## src/rtl/vc_router_param_pkg.sv

```systemverilog
// Shared types and helpers for the parametrised VC router.
// Holds the arbitration-mode encoding and the id-width helper used for field slicing.
// Imported by the router top and its FIFO sub-module.
package vc_router_param_pkg;

  // Arbitration modes selectable through the ARB_MODE parameter.
  typedef enum logic {
    ARB_STRICT = 1'b0,
    ARB_RR     = 1'b1
  } arb_mode_e;

  // Width of an index field that names one of n items (never narrower than 1 bit).
  function automatic int idx_w(input int n);
    return (n > 1) ? $clog2(n) : 1;
  endfunction

endpackage

```

## src/rtl/vc_router_param_fifo.sv

```systemverilog
// Generic synchronous FIFO with full/empty/almost flags and sticky overflow/underflow errors.
// Latency: a pushed word is visible at dout the cycle after the push edge.
// Backpressure: push into a full FIFO is dropped unless a pop frees the slot in the same edge.
module fifo_param
  import vc_router_param_pkg::*;
#(
  parameter int DATA_W    = 6,
  parameter int DEPTH     = 4,
  parameter int AF_THRESH = 3,
  parameter int AE_THRESH = 1
) (
  input  logic              clk,
  input  logic              reset_L,
  input  logic              push,
  input  logic              pop,
  input  logic [DATA_W-1:0] din,
  output logic [DATA_W-1:0] dout,
  output logic              full,
  output logic              empty,
  output logic              almost_full,
  output logic              almost_empty,
  output logic              err_overflow,
  output logic              err_underflow
);

  localparam int AW = idx_w(DEPTH);
  localparam int CW = $clog2(DEPTH) + 1;

  logic [DATA_W-1:0] mem [DEPTH];
  logic [AW-1:0]     wr_ptr;
  logic [AW-1:0]     rd_ptr;
  logic [CW-1:0]     count;
  logic              do_push;
  logic              do_pop;

  assign full         = (count == CW'(DEPTH));
  assign empty        = (count == '0);
  assign almost_full  = (count >= CW'(AF_THRESH));
  assign almost_empty = (count <= CW'(AE_THRESH));
  assign dout         = mem[rd_ptr];

  // A pop on a full FIFO frees the slot the simultaneous push lands in.
  assign do_pop  = pop && !empty;
  assign do_push = push && (!full || do_pop);

  // Storage array: no reset needed, validity is tracked by count.
  always_ff @(posedge clk) begin
    if (do_push) mem[wr_ptr] <= din;
  end

  // Pointers, occupancy and sticky error flags.
  always_ff @(posedge clk) begin
    if (!reset_L) begin
      wr_ptr        <= '0;
      rd_ptr        <= '0;
      count         <= '0;
      err_overflow  <= 1'b0;
      err_underflow <= 1'b0;
    end else begin
      if (do_push) wr_ptr <= wr_ptr + AW'(1);
      if (do_pop)  rd_ptr <= rd_ptr + AW'(1);
      case ({do_push, do_pop})
        2'b10:   count <= count + CW'(1);
        2'b01:   count <= count - CW'(1);
        default: count <= count;
      endcase
      err_overflow  <= err_overflow  | (push && !do_push);
      err_underflow <= err_underflow | (pop && empty);
    end
  end

endmodule

```

## src/rtl/vc_router_param.sv

```systemverilog
// Routes words from NUM_VC input VC FIFOs to NUM_DEST destination FIFOs via one arbitrated transfer per cycle.
// Latency: 3 cycles from wr_enable to earliest valid_d (push, transfer, registered pop).
// Backpressure: a VC head stalls while its destination FIFO is almost full; VC overflow drops the word.
module vc_router_param
  import vc_router_param_pkg::*;
#(
  parameter int DATA_W    = 6,
  parameter int NUM_VC    = 2,
  parameter int NUM_DEST  = 2,
  parameter int DEPTH     = 4,
  parameter int AF_THRESH = 3,
  parameter int AE_THRESH = 1,
  parameter int ARB_MODE  = 0
) (
  input  logic                       clk,
  input  logic                       reset_L,
  input  logic                       wr_enable,
  input  logic [DATA_W-1:0]          data_in,
  input  logic [NUM_DEST-1:0]        dest_pop,
  output logic [NUM_DEST*DATA_W-1:0] data_out_d,
  output logic [NUM_DEST-1:0]        valid_d,
  output logic [NUM_VC-1:0]          vc_full,
  output logic [NUM_VC-1:0]          vc_empty,
  output logic [NUM_VC-1:0]          vc_almost_full,
  output logic [NUM_DEST-1:0]        dest_empty,
  output logic [NUM_VC-1:0]          error_vc,
  output logic [NUM_DEST-1:0]        error_d
);

  localparam int DEST_W = idx_w(NUM_DEST);
  localparam int VC_W   = idx_w(NUM_VC);

  // Word layout: destination id in the top DEST_W bits, VC id directly below it.
  logic [VC_W-1:0]                  in_vc;
  logic [NUM_VC-1:0][DATA_W-1:0]    vc_head;
  logic [NUM_VC-1:0]                vc_push;
  logic [NUM_VC-1:0]                vc_pop;
  logic [NUM_VC-1:0]                vc_elig;
  logic [NUM_VC-1:0]                unused_vc_ae;
  logic [NUM_VC-1:0]                unused_vc_uf;
  logic [NUM_DEST-1:0][DATA_W-1:0]  dest_head;
  logic [NUM_DEST-1:0]              dest_push;
  logic [NUM_DEST-1:0]              dest_af;
  logic [NUM_DEST-1:0]              unused_dest_full;
  logic [NUM_DEST-1:0]              unused_dest_ae;
  logic [NUM_DEST-1:0]              unused_dest_of;
  logic [VC_W-1:0]                  rr_ptr;
  logic [VC_W-1:0]                  arb_start;
  logic [VC_W-1:0]                  arb_cand;
  logic [VC_W-1:0]                  win;
  logic                             xfer_vld;
  logic [DATA_W-1:0]                xfer_dat;
  logic [DEST_W-1:0]                xfer_dest;

  assign in_vc     = data_in[DATA_W-1-DEST_W -: VC_W];
  assign xfer_dat  = vc_head[win];
  assign xfer_dest = xfer_dat[DATA_W-1 -: DEST_W];

  for (genvar v = 0; v < NUM_VC; v++) begin : g_vc
    assign vc_push[v] = wr_enable && (in_vc == VC_W'(v));
    assign vc_pop[v]  = xfer_vld && (win == VC_W'(v));
    assign vc_elig[v] = !vc_empty[v] && !dest_af[vc_head[v][DATA_W-1 -: DEST_W]];

    fifo_param #(
      .DATA_W(DATA_W), .DEPTH(DEPTH), .AF_THRESH(AF_THRESH), .AE_THRESH(AE_THRESH)
    ) u_vc_fifo (
      .clk(clk), .reset_L(reset_L),
      .push(vc_push[v]), .pop(vc_pop[v]), .din(data_in), .dout(vc_head[v]),
      .full(vc_full[v]), .empty(vc_empty[v]),
      .almost_full(vc_almost_full[v]), .almost_empty(unused_vc_ae[v]),
      .err_overflow(error_vc[v]), .err_underflow(unused_vc_uf[v])
    );
  end

  for (genvar k = 0; k < NUM_DEST; k++) begin : g_dest
    assign dest_push[k] = xfer_vld && (xfer_dest == DEST_W'(k));

    fifo_param #(
      .DATA_W(DATA_W), .DEPTH(DEPTH), .AF_THRESH(AF_THRESH), .AE_THRESH(AE_THRESH)
    ) u_dest_fifo (
      .clk(clk), .reset_L(reset_L),
      .push(dest_push[k]), .pop(dest_pop[k]), .din(xfer_dat), .dout(dest_head[k]),
      .full(unused_dest_full[k]), .empty(dest_empty[k]),
      .almost_full(dest_af[k]), .almost_empty(unused_dest_ae[k]),
      .err_overflow(unused_dest_of[k]), .err_underflow(error_d[k])
    );
  end

  // Pick the transfer winner: first eligible VC scanning up from rr_ptr (round-robin) or from 0 (strict).
  always_comb begin
    xfer_vld  = 1'b0;
    win       = '0;
    arb_cand  = '0;
    arb_start = (ARB_MODE == int'(ARB_RR)) ? rr_ptr : '0;
    for (int i = 0; i < NUM_VC; i++) begin
      arb_cand = arb_start + VC_W'(i);
      if (!xfer_vld && vc_elig[arb_cand]) begin
        xfer_vld = 1'b1;
        win      = arb_cand;
      end
    end
  end

  // Round-robin pointer advances past the winner only when a transfer happens.
  always_ff @(posedge clk) begin
    if (!reset_L)      rr_ptr <= '0;
    else if (xfer_vld) rr_ptr <= win + VC_W'(1);
  end

  // Registered destination outputs: capture the head on a successful pop, otherwise hold data.
  always_ff @(posedge clk) begin
    if (!reset_L) begin
      data_out_d <= '0;
      valid_d    <= '0;
    end else begin
      for (int k = 0; k < NUM_DEST; k++) begin
        if (dest_pop[k] && !dest_empty[k]) begin
          data_out_d[k*DATA_W +: DATA_W] <= dest_head[k];
          valid_d[k]                     <= 1'b1;
        end else begin
          valid_d[k] <= 1'b0;
        end
      end
    end
  end

endmodule
```

## config.mk

```make
export PLATFORM = asap7
export DESIGN_NAME = vc_router_param
export DESIGN_NICKNAME = d
export VERILOG_FILES = /design/src/rtl/vc_router_param_pkg.sv /design/src/rtl/vc_router_param_fifo.sv /design/src/rtl/vc_router_param.sv
export SDC_FILE = /design/constraint.sdc
export NUM_CORES = 1
export LEC_CHECK = 0
export ABC_AREA = 1
export BUFFER_PORTS_ARGS = -buffer_cell BUFx2_ASAP7_75t_R
export CORE_UTILIZATION = 29
export CORNER = WC
export CTS_CLUSTER_DIAMETER = 30
export DETAILED_ROUTE_END_ITERATION = 12
export GPL_TIMING_DRIVEN = 0
export MAX_ROUTING_LAYER = M5
export SLEW_MARGIN = 20
export SYNTH_ARGS = -nofsm -noshare
export SYNTH_HDL_FRONTEND = slang
export SYNTH_SLANG_ARGS = --single-unit
```

## constraint.sdc

```tcl
# times in ps, capacitances in fF
create_clock -name clk -period 600 [get_ports clk]
set_clock_uncertainty 10 [all_clocks]
set_input_delay 120 -clock clk [delete_from_list [all_inputs] [get_ports clk]]
set_output_delay 120 -clock clk [all_outputs]
set_load 3 [all_outputs]
```

==> out/summary.log <==
[status] status completed
[power_and_ir_drop] power share of the sequential group 0.328
[routing] final wirelength 1.80 mm
[hold_path] startpoint of the worst hold path data_in[3]
[final_layout] filler-free cell count of the finished design 1036
[synth] cell with the most instances after synthesis DFFHQNx1_ASAP7_75t_R
[synth] synthesized net count 825
[floorplan] I/O pin total 37
[routing] Routed WL per cell 1.73 µm
[clock_network] clock transition time at the flip-flop clock pins of the worst setup and hold paths 27 ps
[clock_network] number of sinks handled by clock tree synthesis 146
[floorplan] number of core rows 69
[synth] synthesized instance count 814
[final_layout] layout filler cell count 1641
[clock_network] CTS HTree Levels 4
[sta] final-report setup violation count 0
[power_and_ir_drop] fraction of power consumed by the clock network 0.190
[routing] first drt pass iteration count 4
[routing] iteration-0 DRC count of the detailed router 102
[power_and_ir_drop] net switching share of the total power 0.383
[hold_path] Hold Path Stages 2
[power_and_ir_drop] Design Power 1.30 mW
[global_routing] residual overflow from global routing 0
[synth] total of warnings raised by yosys 1
[final_layout] count of inserted antenna diode cells 0
[final_layout] design area 118 µm²
[synth] average size of a mapped cell 0.127 µm²
[sta] worst hold slack 32.9 ps
[hold_path] min-delay worst type primary input to register
[sta] Slew Limit Headroom 0.522
[routing] DRC errors left 0
[hold_path] Endpoint, Worst Hold g_vc[1].u_vc_fifo.mem[3][3]
[worst_setup_path] reg-to-reg endpoint g_dest[0].u_dest_fifo.mem[2][1]
[sta] minimum clock period 567 ps
[sta] Final Hold Viols 0
[floorplan] Die H 20.9 µm
[power_and_ir_drop] part of the power in combinational logic 0.482
[final_layout] number of nets in the layout 896
[synth] fraction of the yosys area taken by sequential cells 0.412
[clock_network] Inserted Clock Buffers 17
[routing] detailed-route via count 6350
[synth] Synth top area share 0.412
[synth] commonest cells in the synthesized netlist 146 x DFFHQNx1_ASAP7_75t_R, 115 x AO21x1_ASAP7_75t_R, 90 x INVx1_ASAP7_75t_R
[sta] maximum clock rate 1760 MHz
[global_routing] number of global-route vias before repair 6006
[placed_design] placed wire-length estimate 1.30 mm
[placed_design] Placed Area 110 µm²
[synth] FFs w/ async S/R, synth 0
[clock_network] clk root buf BUFx4_ASAP7_75t_R
[floorplan] DIE WIDTH 20.9 µm
[clock_network] CTS tree built
[power_and_ir_drop] Max VDD drop 3140 µV
[synth] most used flip-flop cell after synthesis DFFHQNx1_ASAP7_75t_R
[clock_network] CTS Buffer Depth 2
[power_and_ir_drop] leakage component of the power 1450 nW
[power_and_ir_drop] internal power component 803 µW
[global_routing] wire length of the first global-routing pass 2.91 mm
[placed_design] Port-buffer cells 35
[worst_setup_path] reg2reg setup slack 33 ps
[floorplan] initial core utilization 0.295
[sta] RSZ-0062 raised after global routing no
[worst_setup_path] required time at the endpoint of the critical path 689 ps
[worst_setup_path] reg2reg path depth 15
[final_layout] end-of-flow core utilization 0.338
[synth] number of distinct standard cells referenced by the synthesized netlist 28
[worst_setup_path] data arrival time at the worst-slack endpoint 656 ps
[synth] largest area contributor in the netlist DFFHQNx1_ASAP7_75t_R
[worst_setup_path] Crit Path Class register to register
[final_layout] area growth from synthesis to layout 14.6%
[floorplan] area of the die 435 µm²
[power_and_ir_drop] power density relative to cell area 11000 mW/mm²
[global_routing] largest net degree at the start of global routing 17
[sta] Max Transition Viols Final 0
[synth] Cell Area, Synth 103 µm²
[sta] crit share post-route 0.946
[power_and_ir_drop] Sw Pwr 500 µW
[placed_design] RD Place Congestion 0.587
[clock_network] Worst-Skew Late Latency 126 ps
[floorplan] standard cell core area 350 µm²
[worst_setup_path] capturing element type of the critical path register
[synth] most area-consuming cells after synthesis DFFHQNx1_ASAP7_75t_R 41%, AO21x1_ASAP7_75t_R 9.7%, NAND2x1_ASAP7_75t_R 7.5%, OAI21x1_ASAP7_75t_R 7.3%, NOR2x1_ASAP7_75t_R 7.1%
[job] number of violations of the max-capacitance limit 0
[placed_design] number of instances in the placed design 987
[synth] flop and latch count out of synthesis 146
[final_layout] layout cell share with drive strength beyond 1 0.259
[global_routing] overall track demand over capacity in global routing 0.0681
[worst_setup_path] critical-path maximum fanout 10
[routing] remaining number of nets flagged by the antenna check after routing 0
[sta] slew at the pin closest to its max-slew limit 153 ps
[routing] mean number of vias per cell 6.13
[worst_setup_path] type of element launching the critical path register
## cell families after synthesis
group	share of synthesized area
AND/OR/NAND/NOR	0.243
AO/OA/AOI/OAI	0.252
flip-flops	0.412
buffers and inverters	0.0863
XOR/XNOR	0.00622
## through the flow
stage / TNS (ps) / worst slack, ps
2_1_floorplan: 0 / 38.1
5_1_grt: 0 / 8.80
6_report: 0 / 32.6
4_1_cts: 0 / 2.54
3_5_place_dp: -170 / -16.2
3_3_place_gp: -126 / -14.1
## layout make-up
| cell class | count | area, µm² | area share |
|---|---|---|---|
| sequential | 146 | 42.6 | 0.360 |
| multi-input combinational | 523 | 51.7 | 0.437 |
| inverter | 94 | 4.33 | 0.0366 |
| tap | 138 | 4.02 | 0.0340 |
| buffer | 51 | 4.59 | 0.0388 |
| clock buffer | 21 | 4.80 | 0.0405 |
| clock inverter | 11 | 1.88 | 0.0159 |
| timing repair buffer | 52 | 4.40 | 0.0372 |
## repair_timing
item / CTS / global route
setup buffers: 12 / 5
pin swaps: 6 / 2
setup endpoints to repair: 35 / 23
hold buffers: 0 / 0
resized for setup: 0 / 1
## layout by cell type (no fill, tap or decap), types with 2 or more instances in the layout
cell / synthesis / layout
AND2x2_ASAP7_75t_R: 30 / 30
OA21x2_ASAP7_75t_R: 34 / 34
NAND3x1_ASAP7_75t_R: 3 / 3
OR2x2_ASAP7_75t_R: 3 / 3
INVx6_ASAP7_75t_R: 0 / 5
BUFx12f_ASAP7_75t_R: 2 / 2
AOI211x1_ASAP7_75t_R: 3 / 3
OR3x1_ASAP7_75t_R: 6 / 6
BUFx24_ASAP7_75t_R: 0 / 3
CKINVDCx6p67_ASAP7_75t_R: 0 / 2
BUFx3_ASAP7_75t_R: 4 / 6
OAI21x1_ASAP7_75t_R: 65 / 65
AND3x1_ASAP7_75t_R: 30 / 30
BUFx10_ASAP7_75t_R: 0 / 16
DFFHQNx1_ASAP7_75t_R: 146 / 146
AO221x1_ASAP7_75t_R: 3 / 3
NAND2x2_ASAP7_75t_R: 8 / 8
INVx2_ASAP7_75t_R: 1 / 2
XOR2x2_ASAP7_75t_R: 4 / 4
BUFx6f_ASAP7_75t_R: 6 / 14
INVx1_ASAP7_75t_R: 90 / 89
AO21x1_ASAP7_75t_R: 115 / 115
BUFx2_ASAP7_75t_R: 39 / 81
INVx4_ASAP7_75t_R: 2 / 2
NOR2x2_ASAP7_75t_R: 13 / 13
INVx5_ASAP7_75t_R: 0 / 2
AOI21x1_ASAP7_75t_R: 25 / 25
OAI22x1_ASAP7_75t_R: 7 / 7
NAND2x1_ASAP7_75t_R: 88 / 88
NOR2x1_ASAP7_75t_R: 84 / 84
## worst max path at each step
stage | from | end | cells after the start
floorplan | register | g_dest[0].u_dest_fifo.mem[2][3] | 13
detailed placement | register | g_dest[0].u_dest_fifo.mem[3][3] | 9
global placement | register | g_dest[0].u_dest_fifo.mem[3][3] | 9
CTS | register | g_dest[0].u_dest_fifo.mem[3][2] | 9
global route | register | g_dest[0].u_dest_fifo.mem[2][4] | 15
finish | register | g_dest[0].u_dest_fifo.mem[2][1] | 15
## registers in the layout (all words and copies together), names as in the netlist, named ones only
signal and flops:
g_dest.u_dest_fifo.mem 48, g_vc.u_vc_fifo.mem 48, data_out_d 12, g_dest.u_dest_fifo.count 6, g_vc.u_vc_fifo.count 6, g_dest.u_dest_fifo.rd_ptr 4, g_dest.u_dest_fifo.wr_ptr 4, g_vc.u_vc_fifo.rd_ptr 4
g_vc.u_vc_fifo.wr_ptr 4, g_dest.u_dest_fifo.err_underflow 2, g_vc.u_vc_fifo.err_overflow 2, valid_d 2
## worst max-delay path: stages, from the launching register on
cell                  delay (ps)
DFFHQNx1_ASAP7_75t_R          92
BUFx12f_ASAP7_75t_R           40
INVx8_ASAP7_75t_R             16
OAI21x1_ASAP7_75t_R           23
NOR2x2_ASAP7_75t_R            27
OAI21x1_ASAP7_75t_R           22
AOI21x1_ASAP7_75t_R           54
BUFx2_ASAP7_75t_R             53
NAND3x2_ASAP7_75t_R           19
AOI21x1_ASAP7_75t_R           26
BUFx6f_ASAP7_75t_R            36
NAND2x2_ASAP7_75t_R           22
NOR2x2_ASAP7_75t_R            21
BUFx6f_ASAP7_75t_R            39
NAND2x1_ASAP7_75t_R           20
OAI21x1_ASAP7_75t_R           13
## metal layers
| metal | vias to the layer above | global-route usage | wire length, µm |
|---|---|---|---|
| M7 | - | - | 0 |
| M6 | 0 | - | 0 |
| M5 | 0 | 0.0154 | 44 |
| M4 | 45 | 0.0126 | 74 |
| M3 | 141 | 0.102 | 851 |
| M2 | 3406 | 0.125 | 824 |
| M1 | 2758 | - | - |
## power by group through the flow
stage | clock network, mW | logic [mW] | registers (mW)
2_1_floorplan | 0 | 0.502 | 0.431
3_3_place_gp | 0 | 0.572 | 0.437
3_5_place_dp | 0 | 0.575 | 0.437
4_1_cts | 0.250 | 0.624 | 0.429
5_1_grt | 0.257 | 0.667 | 0.434
6_report | 0.248 | 0.629 | 0.428
No activity file was read; power rests on OpenSTA's default activity.
